This run uses the IHP SG13G2 PDK with a modified .lib file. The gates' delay, capacitance and power values were changed, so the results differ from those of the original IHP SG13G2. The other PDK files (.lef, .gds, wire RC) are unchanged.

File: src/rtl/itof_issue_queue.sv
// Integer-to-float issue queue: a small FIFO of signed 32-bit operands with tags.
// Each head entry is converted to IEEE-754 single precision on its way into a
// registered output slot.
module itof_issue_queue #(
  parameter int unsigned DEPTH = 2,
  parameter int unsigned TAG_W = 6
) (
  input  logic                     clk,
  input  logic                     rst,
  input  logic                     in_valid,
  output logic                     in_ready,
  input  logic [31:0]              in_data,
  input  logic [TAG_W-1:0]         in_tag,
  output logic                     out_valid,
  input  logic                     out_ready,
  output logic [31:0]              out_data,
  output logic [TAG_W-1:0]         out_tag,
  output logic [$clog2(DEPTH):0]   count
);

  localparam int unsigned PTR_W = $clog2(DEPTH);
  localparam int unsigned CNT_W = PTR_W + 1;

  logic [31:0]      r_mem_data [DEPTH];
  logic [TAG_W-1:0] r_mem_tag  [DEPTH];
  logic [PTR_W-1:0] r_wptr;
  logic [PTR_W-1:0] r_rptr;
  logic [CNT_W-1:0] r_count;
  logic             r_out_valid;
  logic [31:0]      r_out_data;
  logic [TAG_W-1:0] r_out_tag;

  logic             w_in_ready;
  logic             w_push;
  logic             w_pop;
  logic [31:0]      w_head;
  logic             w_sign;
  logic [31:0]      w_mag;
  logic [4:0]       w_lead;
  logic [31:0]      w_norm;
  logic [23:0]      w_mant_rnd;
  logic [7:0]       w_exp;
  logic [31:0]      w_fp;

  // Space is judged from the registered occupancy only, never from out_ready.
  assign w_in_ready = (r_count < CNT_W'(DEPTH));
  assign w_push     = in_valid && w_in_ready;
  assign w_pop      = (r_count != '0) && (!r_out_valid || out_ready);

  assign in_ready  = w_in_ready;
  assign out_valid = r_out_valid;
  assign out_data  = r_out_data;
  assign out_tag   = r_out_tag;
  assign count     = r_count;

  // Convert the FIFO head: normalise so the leading one sits at bit 31, then
  // round half away from zero using the first discarded bit.
  always_comb begin
    w_head     = r_mem_data[r_rptr];
    w_sign     = w_head[31];
    w_mag      = w_sign ? (~w_head + 32'd1) : w_head;
    w_lead     = '0;
    for (int i = 0; i < 32; i++) begin
      if (w_mag[i]) w_lead = 5'(i);
    end
    w_norm     = w_mag << (5'd31 - w_lead);
    w_mant_rnd = {1'b0, w_norm[30:8]} + 24'(w_norm[7]);
    w_exp      = 8'd127 + {3'b000, w_lead};
    if (w_mag == 32'd0) begin
      w_fp = 32'd0;
    end else if (w_mant_rnd[23]) begin
      w_fp = {w_sign, w_exp + 8'd1, 23'd0};
    end else begin
      w_fp = {w_sign, w_exp, w_mant_rnd[22:0]};
    end
  end

  // Storage array; contents are only ever read behind a valid count.
  always_ff @(posedge clk) begin
    if (w_push) begin
      r_mem_data[r_wptr] <= in_data;
      r_mem_tag[r_wptr]  <= in_tag;
    end
  end

  // Pointers and occupancy; pointers wrap naturally at DEPTH.
  always_ff @(posedge clk) begin
    if (rst) begin
      r_wptr  <= '0;
      r_rptr  <= '0;
      r_count <= '0;
    end else begin
      if (w_push) r_wptr <= r_wptr + PTR_W'(1);
      if (w_pop)  r_rptr <= r_rptr + PTR_W'(1);
      if (w_push && !w_pop)      r_count <= r_count + CNT_W'(1);
      else if (!w_push && w_pop) r_count <= r_count - CNT_W'(1);
    end
  end

  // Output slot: load the converted head on pop, drop valid when drained.
  always_ff @(posedge clk) begin
    if (rst) begin
      r_out_valid <= 1'b0;
      r_out_data  <= '0;
      r_out_tag   <= '0;
    end else if (w_pop) begin
      r_out_valid <= 1'b1;
      r_out_data  <= w_fp;
      r_out_tag   <= r_mem_tag[r_rptr];
    end else if (r_out_valid && out_ready) begin
      r_out_valid <= 1'b0;
    end
  end

endmodule

File: config.mk
export PLATFORM = ihp-sg13g2
export DESIGN_NAME = itof_issue_queue
export DESIGN_NICKNAME = d
export VERILOG_FILES = /design/src/rtl/itof_issue_queue.sv
export SDC_FILE = /design/constraint.sdc
export NUM_CORES = 1
export LEC_CHECK = 0
export BUFFER_PORTS_ARGS = -buffer_cell sg13g2_buf_2
export CAP_MARGIN = 10
export CORE_ASPECT_RATIO = 0.9
export CORE_UTILIZATION = 25
export DETAILED_ROUTE_END_ITERATION = 16
export HOLD_SLACK_MARGIN = 0.15
export LIB_FILES = /design/modified/sg13g2_stdcell_typ_1p20V_25C.lib
export PLACE_DENSITY = 0.42
export SYNTH_ARGS = -nofsm -noshare
export SYNTH_HDL_FRONTEND = slang
export SYNTH_SLANG_ARGS = --single-unit
export TNS_END_PERCENT = 20
File: constraint.sdc
create_clock -name clk -period 15 [get_ports clk]
set_input_delay 0.75 -clock clk [delete_from_list [all_inputs] [get_ports clk]]
set_output_delay 0.75 -clock clk [all_outputs]
set_load 0.03 [all_outputs]
File: ihp-sg13g2_excerpts/config.mk
# From ihp-sg13g2/config.mk (excerpt)
# A value set with ?= is a default, which the design's own settings replace.
export DONT_USE_CELLS += \
sg13g2_lgcp_1 \
sg13g2_sighold \
sg13g2_slgcp_1 \
sg13g2_dfrbp_2
export IO_PLACER_V ?= Metal2
export IO_PLACER_H ?= Metal3
export MIN_ROUTING_LAYER    ?= Metal2
export MAX_ROUTING_LAYER    ?= Metal5
File: ihp-sg13g2_excerpts/tech.lef
# From ihp-sg13g2/lef/sg13g2_tech.lef (excerpt)
LAYER Metal1
  TYPE ROUTING ;
  DIRECTION HORIZONTAL ;
  PITCH 0.42 ;
  WIDTH 0.16 ;
END Metal1
LAYER Metal2
  TYPE ROUTING ;
  DIRECTION VERTICAL ;
  PITCH 0.48 ;
  WIDTH 0.20 ;
END Metal2
LAYER Metal3
  TYPE ROUTING ;
  DIRECTION HORIZONTAL ;
  PITCH 0.42 ;
  WIDTH 0.20 ;
END Metal3
LAYER Metal4
  TYPE ROUTING ;
  DIRECTION VERTICAL ;
  PITCH 0.48 ;
  WIDTH 0.20 ;
END Metal4
LAYER Metal5
  TYPE ROUTING ;
  DIRECTION HORIZONTAL ;
  PITCH 0.42 ;
  WIDTH 0.20 ;
END Metal5
# From ihp-sg13g2/lef/sg13g2_stdcell.lef (excerpt)
SITE CoreSite
  CLASS CORE ;
  SIZE 0.48 BY 3.78 ;
END CoreSite
File: ihp-sg13g2_excerpts/setRC.tcl
# From ihp-sg13g2/setRC.tcl (excerpt)
# kohm/um and pF/um, for estimates until the routed wires are extracted.
set_layer_rc -layer Metal2 -resistance 2.53519E-03 -capacitance 1.69121E-04
set_layer_rc -layer Metal3 -resistance 1.54329E-03 -capacitance 1.82832E-04
set_layer_rc -layer Metal4 -resistance 6.31424E-04 -capacitance 1.66454E-04
set_layer_rc -layer Metal5 -resistance 6.84051E-04 -capacitance 8.57431E-05
set_wire_rc -signal -resistance 2.07259E-03 -capacitance 1.73072E-04
set_wire_rc -clock -resistance 2.48603E-03 -capacitance 1.44812E-04
File: ihp-sg13g2_excerpts/modified/cells.lib
/* Modified .lib (not the original IHP SG13G2 values) */
/* An excerpt, not the whole library; the values are the modified ones that the flow read. Cells:
   for some kinds of gate, the type with the most instances after synthesis of run 1. It also covers
   part of the worst setup path after layout of run 1. Some of that path's arcs have their delay
   table, with only the index points near the path's slews and loads. Where several tables fit an
   arc's edges, the slowest sets its delay; tables that set no delay on this path are left out. The
   other tables are samples, cut to their first index points. Everything else is left out. */
/* /design/modified/sg13g2_stdcell_typ_1p20V_25C.lib (modified) */
library (sg13g2_stdcell_typ_1p20V_25C) {
  delay_model : table_lookup;
  capacitive_load_unit (1,pf);
  leakage_power_unit : "1pW";
  time_unit : "1ns";
  voltage_unit : "1V";
  nom_voltage : 1.2;
  power_lut_template (POWER_7x7ds1) {
    variable_1 : input_transition_time;
    variable_2 : total_output_net_capacitance;
  }
  lu_table_template (TIMING_DELAY_7x7ds1) {
    variable_1 : input_net_transition;
    variable_2 : total_output_net_capacitance;
  }
  power_lut_template (passive_POWER_7x1ds1) {
    variable_1 : input_transition_time;
  }
  cell (sg13g2_a21oi_1) {
    area : 9.072;
    cell_leakage_power : 139.662;
    pin (Y) {
      direction : "output";
      function : "!((A1*A2)+B1)";
      timing () {
        related_pin : "A1";
        timing_sense : negative_unate;
        timing_type : combinational;
        cell_rise (TIMING_DELAY_7x7ds1) {
          index_1 ("0.174, 0.3294");
          index_2 ("0.001, 0.0234, 0.039");
          values ( \
            "0.118829, 0.326679, 0.452182", \
            "0.14281, 0.392613, 0.52635" \
          );
        }
      }
    }
    pin (A1) {
      direction : "input";
      capacitance : 0.00253169;
    }
    pin (A2) {
      direction : "input";
      capacitance : 0.00256157;
    }
    pin (B1) {
      direction : "input";
      capacitance : 0.00241776;
    }
  }
  cell (sg13g2_and2_1) {
    area : 9.072;
    cell_leakage_power : 233.937;
    pin (X) {
      direction : "output";
      function : "(A*B)";
      timing () {
        related_pin : "B";
        timing_sense : positive_unate;
        timing_type : combinational;
        cell_fall (TIMING_DELAY_7x7ds1) {
          index_1 ("0.174, 0.3294");
          index_2 ("0.001, 0.0234");
          values ( \
            "0.155912, 0.232021", \
            "0.198933, 0.279529" \
          );
        }
      }
    }
    pin (A) {
      direction : "input";
      capacitance : 0.00259341;
    }
    pin (B) {
      direction : "input";
      capacitance : 0.00258684;
    }
  }
  cell (sg13g2_buf_1) {
    area : 7.2576;
    cell_leakage_power : 138.999;
    pin (X) {
      direction : "output";
      function : "A";
      timing () {
        related_pin : "A";
        timing_sense : positive_unate;
        timing_type : combinational;
        cell_rise (TIMING_DELAY_7x7ds1) {
          index_1 ("0.0966, 0.174, 0.3294, 0.6408");
          index_2 ("0.001, 0.0234, 0.039, 0.0648");
          values ( \
            "0.138567, 0.249211, 0.322101, 0.442032", \
            "0.173326, 0.285201, 0.357953, 0.478086", \
            "0.221956, 0.338516, 0.411131, 0.530721", \
            "0.287334, 0.415843, 0.487835, 0.607274" \
          );
        }
      }
    }
    pin (A) {
      direction : "input";
      capacitance : 0.0027387;
    }
  }
  cell (sg13g2_dfrbpq_1) {
    area : 48.9888;
    cell_leakage_power : 806.615;
    pin (Q) {
      direction : "output";
      function : "IQ";
      timing () {
        related_pin : "CLK";
        timing_sense : non_unate;
        timing_type : rising_edge;
        cell_rise (TIMING_DELAY_7x7ds1) {
          index_1 ("0.0186, 0.0966");
          index_2 ("0.001, 0.0234, 0.039");
          values ( \
            "0.196953, 0.279161, 0.333739", \
            "0.244293, 0.327225, 0.381949" \
          );
        }
      }
    }
    pin (CLK) {
      direction : "input";
      capacitance : 0.00249271;
      internal_power () {
        rise_power (passive_POWER_7x1ds1) {
          index_1 ("0.0186, 0.0966");
          values ( \
            "0.0108259, 0.0104473" \
          );
        }
      }
    }
    pin (D) {
      direction : "input";
      capacitance : 0.00127766;
    }
    pin (RESET_B) {
      direction : "input";
      capacitance : 0.00457799;
    }
    ff (IQ,IQN) {
      clear : "RESET_B'";
      clocked_on : "CLK";
      next_state : "D";
    }
  }
  cell (sg13g2_inv_1) {
    area : 5.4432;
    cell_leakage_power : 117.186;
    pin (Y) {
      direction : "output";
      function : "!(A)";
      timing () {
        related_pin : "A";
        timing_sense : negative_unate;
        timing_type : combinational;
        cell_rise (TIMING_DELAY_7x7ds1) {
          index_1 ("0.0186, 0.0966, 0.174");
          index_2 ("0.001, 0.0234");
          values ( \
            "0.0326979, 0.134986", \
            "0.0633351, 0.202533", \
            "0.0786403, 0.256038" \
          );
        }
      }
    }
    pin (A) {
      direction : "input";
      capacitance : 0.00324022;
    }
  }
  cell (sg13g2_mux2_1) {
    area : 18.144;
    cell_leakage_power : 332.558;
    pin (X) {
      direction : "output";
      function : "(!S*A0)+(S*A1)";
      timing () {
        related_pin : "S";
        timing_sense : negative_unate;
        timing_type : combinational;
        when : "(A0 * !A1)";
        cell_fall (TIMING_DELAY_7x7ds1) {
          index_1 ("0.174, 0.3294, 0.6408");
          index_2 ("0.039, 0.0648");
          values ( \
            "0.292595, 0.350219", \
            "0.3228, 0.380527", \
            "0.367107, 0.42482" \
          );
        }
      }
      internal_power () {
        related_pin : "S";
        rise_power (POWER_7x7ds1) {
          index_1 ("0.0186, 0.0966, 0.174");
          index_2 ("0.001, 0.0234");
          values ( \
            "0.00608144, 0.00633644", \
            "0.00602024, 0.00626231", \
            "0.00599933, 0.00619397" \
          );
        }
      }
    }
    pin (A0) {
      direction : "input";
      capacitance : 0.00230786;
    }
    pin (A1) {
      direction : "input";
      capacitance : 0.00239423;
    }
    pin (S) {
      direction : "input";
      capacitance : 0.00419176;
    }
  }
  cell (sg13g2_nand2_1) {
    area : 7.2576;
    cell_leakage_power : 193.365;
    pin (Y) {
      direction : "output";
      function : "!(A*B)";
    }
    pin (A) {
      direction : "input";
      capacitance : 0.00251076;
    }
    pin (B) {
      direction : "input";
      capacitance : 0.00259096;
    }
  }
  cell (sg13g2_nand2b_2) {
    area : 14.5152;
    pin (Y) {
      direction : "output";
      function : "!(!A_N*B)";
      timing () {
        related_pin : "B";
        timing_sense : negative_unate;
        timing_type : combinational;
        cell_fall (TIMING_DELAY_7x7ds1) {
          index_1 ("0.3294, 0.6408");
          index_2 ("0.001, 0.0468, 0.078");
          values ( \
            "0.0761152, 0.262702, 0.346226", \
            "0.099079, 0.347005, 0.453088" \
          );
        }
      }
    }
    pin (A_N) {
      direction : "input";
      capacitance : 0.00191372;
    }
    pin (B) {
      direction : "input";
      capacitance : 0.00488562;
    }
  }
  cell (sg13g2_nor2_1) {
    area : 7.2576;
    cell_leakage_power : 91.2159;
    pin (Y) {
      direction : "output";
      function : "!(A+B)";
      internal_power () {
        related_pin : "B";
        rise_power (POWER_7x7ds1) {
          index_1 ("0.0186, 0.0966");
          index_2 ("0.001, 0.0234");
          values ( \
            "0.00203968, 0.00242118", \
            "0.00196351, 0.00218989" \
          );
        }
      }
    }
    pin (A) {
      direction : "input";
      capacitance : 0.00352719;
    }
    pin (B) {
      direction : "input";
      capacitance : 0.00338611;
    }
  }
  cell (sg13g2_nor4_1) {
    area : 10.8864;
    pin (Y) {
      direction : "output";
      function : "!(A+B+C+D)";
      timing () {
        related_pin : "B";
        timing_sense : negative_unate;
        timing_type : combinational;
        cell_rise (TIMING_DELAY_7x7ds1) {
          index_1 ("0.0186, 0.0966, 0.174");
          index_2 ("0.001, 0.0234");
          values ( \
            "0.100985, 0.343813", \
            "0.123792, 0.367737", \
            "0.139043, 0.386851" \
          );
        }
      }
    }
    pin (A) {
      direction : "input";
      capacitance : 0.00346463;
    }
    pin (B) {
      direction : "input";
      capacitance : 0.00348348;
    }
    pin (C) {
      direction : "input";
      capacitance : 0.0034479;
    }
    pin (D) {
      direction : "input";
      capacitance : 0.0032858;
    }
  }
  cell (sg13g2_o21ai_1) {
    area : 9.072;
    cell_leakage_power : 151.968;
    pin (Y) {
      direction : "output";
      function : "!((A1+A2)*B1)";
      timing () {
        related_pin : "A1";
        timing_sense : negative_unate;
        timing_type : combinational;
        cell_rise (TIMING_DELAY_7x7ds1) {
          index_1 ("0.0186, 0.0966, 0.174");
          index_2 ("0.001, 0.0234, 0.039");
          values ( \
            "0.0848887, 0.284006, 0.42035", \
            "0.121092, 0.325161, 0.461863", \
            "0.144633, 0.360382, 0.497585" \
          );
        }
      }
    }
    pin (A1) {
      direction : "input";
      capacitance : 0.003911;
    }
    pin (A2) {
      direction : "input";
      capacitance : 0.0038751;
    }
    pin (B1) {
      direction : "input";
      capacitance : 0.00372317;
    }
  }
  cell (sg13g2_or2_1) {
    area : 9.072;
    cell_leakage_power : 125.236;
    pin (X) {
      direction : "output";
      function : "(A+B)";
    }
    pin (A) {
      direction : "input";
      capacitance : 0.00259219;
    }
    pin (B) {
      direction : "input";
      capacitance : 0.00241198;
    }
  }
  cell (sg13g2_or3_1) {
    area : 12.7008;
    pin (X) {
      direction : "output";
      function : "(A+B+C)";
      timing () {
        related_pin : "B";
        timing_sense : positive_unate;
        timing_type : combinational;
        cell_fall (TIMING_DELAY_7x7ds1) {
          index_1 ("0.174, 0.3294, 0.6408, 1.263");
          index_2 ("0.039, 0.0648");
          values ( \
            "0.365631, 0.439951", \
            "0.41039, 0.48538", \
            "0.475591, 0.550881", \
            "0.566608, 0.645544" \
          );
        }
      }
    }
    pin (A) {
      direction : "input";
      capacitance : 0.00272394;
    }
    pin (B) {
      direction : "input";
      capacitance : 0.00265401;
    }
    pin (C) {
      direction : "input";
      capacitance : 0.00252323;
    }
  }
  cell (sg13g2_tiehi) {
    area : 7.2576;
    cell_leakage_power : 78.3892;
    pin (L_HI) {
      direction : "output";
      function : "1";
    }
  }
  cell (sg13g2_xnor2_1) {
    area : 14.5152;
    cell_leakage_power : 412.906;
    pin (Y) {
      direction : "output";
      function : "!(A^B)";
      timing () {
        related_pin : "A";
        timing_sense : non_unate;
        timing_type : combinational;
        cell_rise (TIMING_DELAY_7x7ds1) {
          index_1 ("0.0186, 0.0966");
          index_2 ("0.001, 0.0234, 0.039");
          values ( \
            "0.0913854, 0.313177, 0.464263", \
            "0.137656, 0.367219, 0.518917" \
          );
        }
      }
    }
    pin (A) {
      direction : "input";
      capacitance : 0.00708346;
    }
    pin (B) {
      direction : "input";
      capacitance : 0.00641127;
    }
  }
}
(results with the modified .lib)
# Yosys cells after proc, flatten, opt, wreduce, memory -nomap -nowiden
# Memories as Yosys holds them, arrays and structs flattened. A register that Yosys moved wholly into a read port is not among the register bits.
# Index checks and enable logic that the tools add are counted.
[totals]
romBits = 0
ram_bits = 76
in_bits = 42
latch_bits = 0
elab_cells = 74
out_inout_bits = 42
regBits = 37
n_memories = 2
[mem_list]
columns = ["name", "words", "width", "read_ports", "rd_clocked_by_memory_dff", "wr", "line", "rtl"]
rows = [
  ["r_mem_data", 2, 32, 1, 1, 1, "24", "logic [31:0] r_mem_data [DEPTH];"],
  ["r_mem_tag", 2, 6, 1, 1, 1, "25", "logic [TAG_W-1:0] r_mem_tag [DEPTH];"],
]
[op_classes]
n_mux = 42
div_mod_pow = 0
multipliers = 0
n_addsub = 9
eq_ne = 0
n_shift = 1
bitwise = 1
reduce_logical = 13
magnitude_cmp = 1
[ops]
columns = ["op", "count"]
rows = [
  ["2-to-1 mux 5 bit", 30],
  ["2-to-1 mux 32 bit", 2],
  ["adder 32 x 1 -> 32 bit (second input constant)", 1],
  ["zero test 32 bit", 1],
  ["NOT 32 bit", 1],
  ["left shift 32 x 5 -> 31 bit", 1],
  ["2-to-1 mux 31 bit", 1],
  ["adder 23 x 1 -> 24 bit", 1],
  ["adder 7 x 5 -> 8 bit (first input constant)", 1],
  ["adder 8 x 1 -> 8 bit (second input constant)", 1],
  ["2-to-1 mux 1 bit", 7],
  ["nonzero test 2 bit", 3],
  ["logical AND 1 bit", 5],
  ["subtractor 5 bit (first input constant)", 1],
  ["2-to-1 mux 2 bit", 2],
  ["zero test 1 bit", 3],
  ["adder 1 bit (second input constant)", 2],
  ["adder 2 x 1 -> 2 bit (second input constant)", 1],
  ["less-than comparator 2 bit (second input constant)", 1],
  ["subtractor 2 x 1 -> 2 bit (second input constant)", 1],
  ["logical OR 1 bit", 1],
]

# Longest topological paths before layout
# Gate-level depths: netlist of run 1.
[logic_depth]
depth_word = 39
mapped_depth = 29
mapped_depth_nobuf = 17

# Worst setup path before layout of run 1
# OpenSTA, ideal clock, no wires.
[synth_path]
kind = "register to register"
from = "register (tool-made name)"
to = "register r_out_data[15], in the netlist out_data[15]"
arrival_ps = 5076
path_stages_with_launch = 29
setup_ps = 179
synth_period_minus_slack_ps = 5256
n_path_buf = 11
path_slack_ps = 9744
cell_sequence = "dfrbpq_1 buf_8 mux2_1 buf_2 nor4_1 and3_1 nand3_1 buf_2 a21oi_1 a221oi_1 buf_2 or3_1 buf_2 a221oi_1 buf_2 a221oi_1 buf_4 a221oi_1 buf_2 nand2b_2 a221oi_1 buf_2 nand3_1 buf_4 nor4_2 and2_1 buf_8 xnor2_1 a21oi_1"
[synth_lines]
columns = ["item", "line", "rtl"]
rows = [
  ["to (signal assigned)", "108", "r_out_data <= w_fp;"],
  ["to (decl)", "30", "logic [31:0] r_out_data;"],
]

# The excerpt's cells in the synthesized netlist of run 1
[synth_cell_usage]
columns = ["cell_type", "count", "area_um2"]
rows = [
  ["nor2_1", 152, 1103.2],
  ["mux2_1", 136, 2467.6],
  ["dfrbpq_1", 119, 5829.7],
  ["nand2_1", 113, 820.1],
  ["buf_1", 104, 754.8],
  ["a21oi_1", 100, 907.2],
  ["o21ai_1", 88, 798.3],
  ["nor4_1", 41, 446.3],
  ["and2_1", 36, 326.6],
  ["xnor2_1", 28, 406.4],
  ["or2_1", 17, 154.2],
  ["inv_1", 16, 87.1],
  ["or3_1", 15, 190.5],
  ["nand2b_2", 1, 14.5],
  ["tiehi", 1, 7.3],
  ["types not in the excerpt (22)", 480, 5663.0],
  ["total", 1447, 19976.8],
]

# Cell delays on the worst setup path of the routed design of run 1
# Extracted parasitics: loads include the wires, and delays are computed at the effective capacitance, not at the whole load.
[layout_path_start]
kind = "register to register"
launch_clk_at_ns = 0.5749
[layout_arcs]
columns = ["cell_type", "pins", "edge_in_out", "input_wire_delay_ns", "input_transition_ns", "fanout", "load_cap_pF", "cell_delay_ns"]
rows = [
  ["dfrbpq_1", "CLK -> Q", "rise -> rise", 0.0000, 0.0336, 6, 0.0259, 0.2970],
  ["buf_1", "A -> X", "rise -> rise", 0.0001, 0.1398, 5, 0.0209, 0.2568],
  ["buf_1", "A -> X", "rise -> rise", 0.0002, 0.1563, 8, 0.0416, 0.3614],
  ["buf_1", "A -> X", "rise -> rise", 0.0010, 0.2920, 5, 0.0227, 0.3218],
  ["buf_1", "A -> X", "rise -> rise", 0.0002, 0.1699, 6, 0.0227, 0.2798],
  ["buf_1", "A -> X", "rise -> rise", 0.0003, 0.1679, 6, 0.0258, 0.2932],
  ["buf_1", "A -> X", "rise -> rise", 0.0003, 0.1866, 7, 0.0273, 0.3077],
  ["buf_1", "A -> X", "rise -> rise", 0.0004, 0.1973, 4, 0.0245, 0.2982],
  ["mux2_1", "S -> X", "rise -> fall", 0.0006, 0.1788, 8, 0.0408, 0.2970],
  ["nor4_1", "B -> Y", "fall -> rise", 0.0011, 0.1384, 5, 0.0186, 0.3254],
  ["and3_1", "A -> X", "rise -> rise", 0.0003, 0.3257, 4, 0.0216, 0.3236],
  ["nand3_1", "C -> Y", "rise -> fall", 0.0002, 0.1386, 6, 0.0285, 0.2687],
  ["a21oi_1", "A1 -> Y", "fall -> rise", 0.0006, 0.3123, 1, 0.0044, 0.1769],
  ["a221oi_1", "C1 -> Y", "rise -> fall", 0.0000, 0.1340, 7, 0.0370, 0.2400],
  ["or3_1", "B -> X", "fall -> fall", 0.0003, 0.3487, 8, 0.0409, 0.4196],
  ["a221oi_1", "C1 -> Y", "fall -> rise", 0.0009, 0.1825, 7, 0.0454, 0.6252],
  ["a221oi_1", "A2 -> Y", "rise -> fall", 0.0011, 0.8435, 7, 0.0569, 0.8331],
  ["a221oi_1", "B2 -> Y", "fall -> rise", 0.0023, 0.6297, 4, 0.0258, 0.7211],
  ["nand2b_2", "B -> Y", "rise -> fall", 0.0005, 0.5879, 2, 0.0088, 0.1354],
  ["a221oi_1", "A2 -> Y", "fall -> rise", 0.0001, 0.1109, 4, 0.0222, 0.4697],
  ["nand3_1", "C -> Y", "rise -> fall", 0.0004, 0.4552, 4, 0.0229, 0.3215],
  ["nor4_2", "A -> Y", "fall -> rise", 0.0003, 0.2466, 7, 0.0379, 0.3568],
  ["nand3_1", "A -> Y", "rise -> fall", 0.0007, 0.3396, 8, 0.0288, 0.3503],
  ["and2_1", "B -> X", "fall -> fall", 0.0002, 0.2941, 1, 0.0029, 0.1960],
  ["a21o_1", "A2 -> X", "fall -> fall", 0.0000, 0.0380, 1, 0.0020, 0.1524],
]
[layout_capture]
arrival_ns = 9.2161
t_required_ns = 15.4250
path_slack_ns = 6.2089

(results with the modified .lib)
==> results.toml, run 1 <==
[clocking]
cts_root_buf = "buf_16"
cts_tree = "built"
clk_latency_ns = 0.58
ctsHoldBuffers = 0
path_clk_slew_ns = 0.04
clock_path_buffers = 3
cts_buffers = 49
cts_resized = 0
cts_setup_buffers = 0
cts_max_level = 5
cts_sinks = 119

[critical_path]
cp_common_cell = "buf_1"
reg2reg_depth = 24
end_kind = "flop"
cpPeakStageDelay_ns = 0.83
path_buf_inv = 7
path_cells = "buf_1 > buf_1 > buf_1 > buf_1 > buf_1 > buf_1 > buf_1 > mux2_1 > nor4_1 > and3_1 > nand3_1 > a21oi_1 > a221oi_1 > or3_1 > a221oi_1 > a221oi_1 > a221oi_1 > nand2b_2 > a221oi_1 > nand3_1 > nor4_2 > nand3_1 > and2_1 > a21o_1"
criticalPathCategory = "reg -> reg"
rrSetupSlack_ns = 6.21
path_delay_family = "compound AO/OA/AOI/OAI gates"
r2r_end = "out_data[22]$_SDFFE_PP0P_"
cp_max_fo = 8
cp.arrival_ns = 9.22
slowest_stage = "a221oi_1"
startpoint_type = "flop"
cp_data_required_time_ns = 15.42

[power]
powerDensity_mw_per_mm2 = 87.0
leakage_nw = 4850
irDropWorstVdd_uv = 1390

[yosys]
synth_seq_cells = 119
ys_warn_count = 1
syn_inst = 1447
ys_types = 37
yosys-top-cells-area = "dfrbpq_1 29%, mux2_1 12%, nor2_1 5.5%"
synth_ff_type = "dfrbpq_1"
ys_top_cells_by_count = "152 x nor2_1, 136 x mux2_1, 119 x dfrbpq_1"
synth_top_area_share = 0.292
syn_area_per_cell_um2 = 13.8
synth_seq_area_share = 0.292
synth_most_common_cell = "nor2_1"
synth_area_mm2 = 0.0200
synth_top_area_cell = "dfrbpq_1"

[floorplanning]
start_util = 0.254
die_h_um = 303
nWellTaps = 0
placementRows = 70
ios = 84
core_area_mm2 = 0.0787
die_area_mm2 = 0.101
dieWidth_um = 333

[outcome]
violations = "fanout limit"
outcome = "complete, but fails checks"

[finish]
drive_gt1_frac = 0.0838
diodes = 0
n_fill_cell = 5377
nets = 1693
final_util = 0.295
syn_to_final_growth_pct = 16.4

[global_route]
overflow = 0
grt_pass1_wl_um = 85000
grt_pass1_vias = 11500
antenna_found_initial = 0
grt_start_max_net_pins = 17
grtUsageTotal = 0.0728

[worst_hold_path]
min_path_cells = 2
hp-class = "reg -> reg"
holdPathEnd = "out_data[20]$_SDFFE_PP0P_"
worstHoldStart = "out_data[20]$_SDFFE_PP0P_"

[detailed_routing]
ant_nets = 0
wl_per_cell_um = 34.0
routed_wl_um = 56300
via_per_inst = 6.81
drtIter0Drc = 734
first_pass_iters = 5
vias = 11300
drc_errors = 0

[sta]
tightest_slew_ns = 1.06
fin_worst_skew_ns = 0.0124
finalCriticalPeriod_ns = 8.79
max_freq_mhz = 114
finalSetupViolations = 0
fin_setup_tns_ns = 0
drv_fanout = 1
setup_ws_ns = 6.21
rsz0062_at_grt = "no"
slew_violations = 0
maxSlewHeadroom = 0.577
final-hold-violation-count = 0
period_share = 0.586

[place]
place_ws_ns = 6.33
gp_congestion = 0.481
port_buffers = 83
hpwl_um = 45500

[flow_run]
cap_viol_max_count = 0
[per-stage QoR]
step	std cells	area (um^2)	total power, mW	hold slack, ns
global placement	1600	21000	1.37	0.358
detailed placement	1600	21000	1.36	0.359
finish	1658	23200	2.02	0.366
floorplan	1565	20800	1.13	0.347
global route	1658	23200	2.15	0.309
CTS	1658	23200	2.03	0.319
[layer usage]
metal   vias to the layer above  routed length [um]  share of wire  GRT usage
Metal5                        -                  34        0.00060          0
Metal4                        2                1780          0.032   0.000293
Metal1                     5629                   -              -          -
Metal3                      285               26800           0.48      0.125
Metal2                     5377               27700           0.49      0.170
[placed cells by master (no fill, tap or decap), drive strengths merged]
master and n:
a21oi 101, nor3 63, tiehi 119, mux2 136, nand3 60, and2 36
or4 7, inv 16, nand2 114, a22oi 41, buf 261, nor2 152
and4 13, or2 17, or3 15, dfrbpq 119, xor2 15, a221oi 73
nand2b 15, nand3b 10, and3 17, o21ai 88, a21o 44, xnor2 28
mux4 5, nand4 21, nor4 43, nor2b 29
[state kept, by name, summed over array words and instances (netlist names), named ones only]
register / cells
out_data: 31
r_mem_tag: 12
r_rptr: 1
count: 2
out_tag: 6
r_mem_data: 64
out_valid: 1
r_wptr: 1
[kinds of logic after synthesis]
logic type,count (synthesis),synth area share
flops,119,0.292
compound gates,347,0.189
buf+inv,184,0.0794
other cells,1,0.000363
simple gates,612,0.275
mux,141,0.133
xor+xnor,43,0.0312
[worst reg2reg max path: stages (launching register included)]
cell and delay (ns):
dfrbpq_1 0.30, buf_1 0.26, buf_1 0.36, buf_1 0.32, buf_1 0.28, buf_1 0.29
buf_1 0.31, buf_1 0.30, mux2_1 0.30, nor4_1 0.33, and3_1 0.32, nand3_1 0.27
a21oi_1 0.18, a221oi_1 0.24, or3_1 0.42, a221oi_1 0.63, a221oi_1 0.83, a221oi_1 0.72
nand2b_2 0.14, a221oi_1 0.47, nand3_1 0.32, nor4_2 0.36, nand3_1 0.35, and2_1 0.20
a21o_1 0.15
[where the power goes]
part | internal (mW) | total (mW) | switching (mW)
Combinational | 0.279 | 0.830 | 0.550
Clock | 0.470 | 0.653 | 0.179
Sequential | 0.505 | 0.540 | 0.0350
Total | 1.25 | 2.02 | 0.764
[worst max path at each step]
stage                     depth (start not counted)  slack, ns                        end
after floorplan                                  28       9.74  out_data[15]$_SDFFE_PP0P_
after global placement                           24       6.37  out_data[22]$_SDFFE_PP0P_
after detailed placement                         24       6.33  out_data[22]$_SDFFE_PP0P_
after CTS                                        24       6.30  out_data[22]$_SDFFE_PP0P_
after global routing                             24       5.24  out_data[22]$_SDFFE_PP0P_
final                                            24       6.21  out_data[22]$_SDFFE_PP0P_
[cell type report]
cell class                 count  area [um^2]  share of cell area
tie                          119          864              0.0371
sequential                   119         5830               0.251
multi-input combinational   1143        12600               0.540
timing repair buffer         203         1620              0.0699
clock buffer                  58         2290              0.0984
inverter                      16         87.1             0.00375
Note: power is estimated with default switching activity, not from simulation.
==> run 2, diff against run 1 <==
==> constraint.sdc (replaced) <==
create_clock -name clk -period 8.5 [get_ports clk]
set_input_delay 0.425 -clock clk [delete_from_list [all_inputs] [get_ports clk]]
set_output_delay 0.425 -clock clk [all_outputs]
set_load 0.03 [all_outputs]
(results with the modified .lib)
==> results.toml, run 2 (synthesis results as in run 1) <==
[sta]
fin_worst_skew_ns = 0.00805
maxSlewHeadroom = 0.588
max_freq_mhz = 133
fin_setup_tns_ns = 0
period_share = 0.882
final-hold-violation-count = 0
tightest_slew_ns = 1.03
finalCriticalPeriod_ns = 7.49
rsz0062_at_grt = "no"
drv_fanout = 1
finalSetupViolations = 0
slew_violations = 0

[detailed_routing]
drc_errors = 0
vias = 11500
first_pass_iters = 5
drt-metal2-wl_um = 27700
routed-wl-metal4_um = 1740
drtIter0Drc = 731
routed-wl-metal3_um = 26200
ant_nets = 0
via_per_inst = 6.74
wl_per_cell_um = 32.9
routed_wl_um = 56000

[flow_run]
cap_viol_max_count = 0

[floorplanning]
core_area_mm2 = 0.0787
die_h_um = 303
dieWidth_um = 333
start_util = 0.254
nWellTaps = 0
ios = 84
die_area_mm2 = 0.101
placementRows = 70

[power]
powerDensity_mw_per_mm2 = 149
p_total_mw = 3.57
leakage_nw = 4810
irDropWorstVdd_uv = 2710

[finish]
syn_to_final_growth_pct = 19.8
largest_register_ffs = 64
n_fill_cell = 5331
layout_commonest_cell = "nor2_1"
drive_gt1_frac = 0.0823
regMostFlops = "r_mem_data"
layout_common_cells = "152 x nor2_1, 136 x mux2_1, 132 x buf_1"
nets = 1737
diodes = 0

[global_route]
grt_start_max_net_pins = 17
metal4_usage = 0.000544
grt_pass1_vias = 11800
busiest_layer = "Metal2"
use_metal2 = 0.168
grtUsagemetal3 = 0.123
antenna_found_initial = 0
grt_pass1_wl_um = 84800
overflow = 0
grtUsageTotal = 0.0722

[worst_hold_path]
hp-class = "in -> reg"

[outcome]
violations = "fanout limit"
outcome = "complete, but fails checks"

[clocking]
cts_setup_buffers = 0
cts_tree = "built"
cts_root_buf = "buf_16"
cts_max_level = 5
path_clk_slew_ns = 0.04
cts_buffers = 49
cts_resized = 0
clock_path_buffers = 3
cts_sinks = 119
clk_latency_ns = 0.58
ctsHoldBuffers = 40

[critical_path]
cp_max_fo = 8
end_kind = "flop"
cp_data_required_time_ns = 8.93
cp.arrival_ns = 7.92
startpoint_type = "flop"
criticalPathCategory = "reg -> reg"

[place]
port_buffers = 83
hpwl_um = 45500
gp_congestion = 0.498
-- run 2: power breakdown --
group	internal, mW	switching (mW)	total, mW
combinational	0.506	0.980	1.49
clock	0.829	0.296	1.13
sequential	0.891	0.0608	0.952
total	2.23	1.34	3.57
-- run 2: metal layers --
metal,vias up,part of all wire
Metal1,5715,-
Metal2,5422,0.50
Metal3,320,0.47
Metal4,17,0.031
Metal5,-,0.0050
-- run 2: worst paths after layout --
check	endpoint	depth (start not counted)	from	slack, ns
worst max-delay path	out_data[22]$_SDFFE_PP0P_	21	flop	1.01
worst min-delay path	count[1]$_SDFFE_PP0P_	4	in_valid	0.29
worst max register to register	out_data[22]$_SDFFE_PP0P_	21	flop	1.01
worst min register to register	out_data[16]$_SDFFE_PP0P_	2	out_data[16]$_SDFFE_PP0P_	0.36
-- run 2: metrics by stage --
step                utilization  hold WS (ns)  area [um^2]  worst slack [ns]  instances
floorplan                     -         0.347        20800              3.24       1565
global route              0.304         0.263        23900             0.385       1702
CTS                       0.304         0.210        23900              1.15       1702
finish                    0.304         0.289        23900              1.01       1702
detailed placement        0.267         0.352        21000              1.17       1604
global placement          0.267         0.353        21000              1.42       1604
-- run 2: layout make-up --
cell class              instances  area, um^2  share of cell area
flip-flops and latches        119        5830               0.244
clock buffers                  58        2290              0.0956
tie cells                     119         864              0.0361
repair buffers                247        2310              0.0966
multi-input cells            1143       12600               0.525
inverters                      16        87.1             0.00364
-- run 2: critical path, stage by stage (launching register included) --
cell and delay (ns):
dfrbpq_1 0.26, buf_1 0.30, buf_1 0.36, buf_1 0.34, buf_1 0.34, mux2_1 0.25
nor4_1 0.30, and3_1 0.31, nand3_1 0.25, a21oi_1 0.17, a221oi_1 0.23, or3_1 0.41
a221oi_1 0.49, a221oi_1 0.68, a221oi_1 0.68, nand2b_2 0.13, a221oi_1 0.51, nand3_1 0.33
nor4_2 0.33, nand3_1 0.34, and2_1 0.20, a21o_1 0.15
==> run 3, diff against run 2 <==
--- a/config.mk
+++ b/config.mk
@@ -12,7 +12,7 @@
 export DETAILED_ROUTE_END_ITERATION = 16
 export HOLD_SLACK_MARGIN = 0.15
 export LIB_FILES = /design/modified/sg13g2_stdcell_typ_1p20V_25C.lib
-export PLACE_DENSITY = 0.42
+export PLACE_DENSITY_LB_ADDON = 0.3
 export SYNTH_ARGS = -nofsm -noshare
 export SYNTH_HDL_FRONTEND = slang
 export SYNTH_SLANG_ARGS = --single-unit
(results with the modified .lib)
==> results.toml, run 3 (synthesis results as in run 1) <==
[sta]
finalSetupViolations = 0
fin_setup_tns_ns = 0
period_share = 0.894
final-hold-violation-count = 0
maxSlewHeadroom = 0.651
rsz0062_at_grt = "no"
drv_fanout = 1
slew_violations = 0
max_freq_mhz = 132
fin_worst_skew_ns = 0.00618
finalCriticalPeriod_ns = 7.59
tightest_slew_ns = 0.876

[place]
hpwl_um = 42900
placed_area_mm2 = 0.0209
port_buffers = 83
placed_cells = 1598
gp_congestion = 0.521

[global_route]
grt_pass1_vias = 11600
overflow = 0
grt_start_max_net_pins = 17
grtUsageTotal = 0.0685
antenna_found_initial = 0
grt_pass1_wl_um = 81600

[worst_hold_path]
hp-class = "in -> reg"
worstHoldStart = "in_valid"

[clocking]
cts_max_level = 5
clock_path_buffers = 3
cts_sinks = 119
cts_buffers = 49
path_clk_slew_ns = 0.04
cts_root_buf = "buf_16"
cts_setup_buffers = 0
cts_tree = "built"
clk_latency_ns = 0.58

[power]
p_total_mw = 3.54
irDropWorstVdd_uv = 1150
seq_power_share = 0.269
intPower_mw = 2.22
swShare = 0.372
combPwrFrac = 0.412
powerDensity_mw_per_mm2 = 148
p_switching_mw = 1.32
clockPowerShare = 0.319
leakage_nw = 4800

[critical_path]
path_buf_inv = 2
cpPeakStageDelay_ns = 0.77
criticalPathCategory = "reg -> reg"
path_cells = "buf_1 > buf_1 > mux2_1 > nor2_1 > nand4_1 > o21ai_1 > xnor2_1 > a22oi_1 > and2_1 > a221oi_1 > a221oi_1 > a221oi_1 > nand2b_2 > a221oi_1 > nand3_1 > nor4_2 > nand3_1 > and2_1 > a21o_1"
cp_common_cell = "a221oi_1"
cp_max_fo = 8
startpoint_type = "flop"
path_delay_family = "compound AO/OA/AOI/OAI gates"
cp.arrival_ns = 8.02
end_kind = "flop"
cp_data_required_time_ns = 8.93
slowest_stage = "a221oi_1"

[floorplanning]
nWellTaps = 0
core_area_mm2 = 0.0787
start_util = 0.254
die_h_um = 303
dieWidth_um = 333
die_area_mm2 = 0.101
placementRows = 70
ios = 84

[finish]
seq_area_mm2 = 0.00583
multi_input_area_mm2 = 0.0126
layout_commonest_cell = "nor2_1"
final_util = 0.303
nets = 1730
diodes = 0
layout_common_cells = "152 x nor2_1, 136 x mux2_1, 125 x buf_1"
drive_gt1_frac = 0.0832
final_area_mm2 = 0.0239
largest_register_ffs = 64
instances_no_fill = 1695
syn_to_final_growth_pct = 19.5
regMostFlops = "r_mem_data"
n_fill_cell = 5364

[detailed_routing]
ant_nets = 0
routed_wl_um = 53200
via_per_inst = 6.75
drtIter0Drc = 790
drc_errors = 0
wl_per_cell_um = 31.4
vias = 11400
first_pass_iters = 5

[outcome]
outcome = "complete, but fails checks"
violations = "fanout limit"

[flow_run]
cap_viol_max_count = 0
[run 3: cell count changes in the layout (fill, tap and decap cells not counted), sizes merged]
cell,change
buf,-6
dlygate4sd3,-1
[run 3: final cells by class]
class | instances | area share
multi-input cells | 1143 | 0.526
flip-flops and latches | 119 | 0.244
clock buffers | 58 | 0.0958
repair buffers | 240 | 0.0942
tie cells | 119 | 0.0362
inverters | 16 | 0.00365
[run 3: path summary, 6_finish.rpt]
path / endpoint / slack, ns / cells past startpoint
max: out_data[22]$_SDFFE_PP0P_ / 0.91 / 19
min reg2reg: out_data[23]$_SDFFE_PP0P_ / 0.36 / 2
min: count[1]$_SDFFE_PP0P_ / 0.29 / 4
max reg2reg: out_data[22]$_SDFFE_PP0P_ / 0.91 / 19
[run 3: power groups by stage]
stage               clock (mW)  sequential [mW]  combinational, mW
floorplan                    0            0.969               1.02
global placement             0            0.961               1.42
detailed placement           0            0.964               1.42
CTS                       1.14            0.956               1.44
global route              1.18            0.968               1.60
finish                    1.13            0.952               1.46
[run 3: per-layer routing]
metal | up-vias | track usage | wire length [um]
Metal5 | - | 0 | 107
Metal4 | 12 | 0.00410 | 2700
Metal3 | 404 | 0.109 | 23400
Metal2 | 5313 | 0.166 | 27000
Metal1 | 5713 | - | -
[run 3: what timing repair did]
| action | 4_1_cts | 5_1_grt |
|---|---|---|
| hold buffers | 39 | 0 |
| endpoints found under the hold margin | 78 | 0 |
| gates resized for setup | 0 | 0 |
[run 3: worst min-delay path: stages]
cell	delay (ns)
buf_2	0.11
a21o_1	0.16
a22oi_1	0.10
nor2_1	0.04
[run 3: through the flow]
step	setup slack, ns	hold slack [ns]
finish	0.905	0.292
global route	0.149	0.242
detailed placement	1.02	0.357
floorplan	3.24	0.347
global placement	1.41	0.358
CTS	0.971	0.221
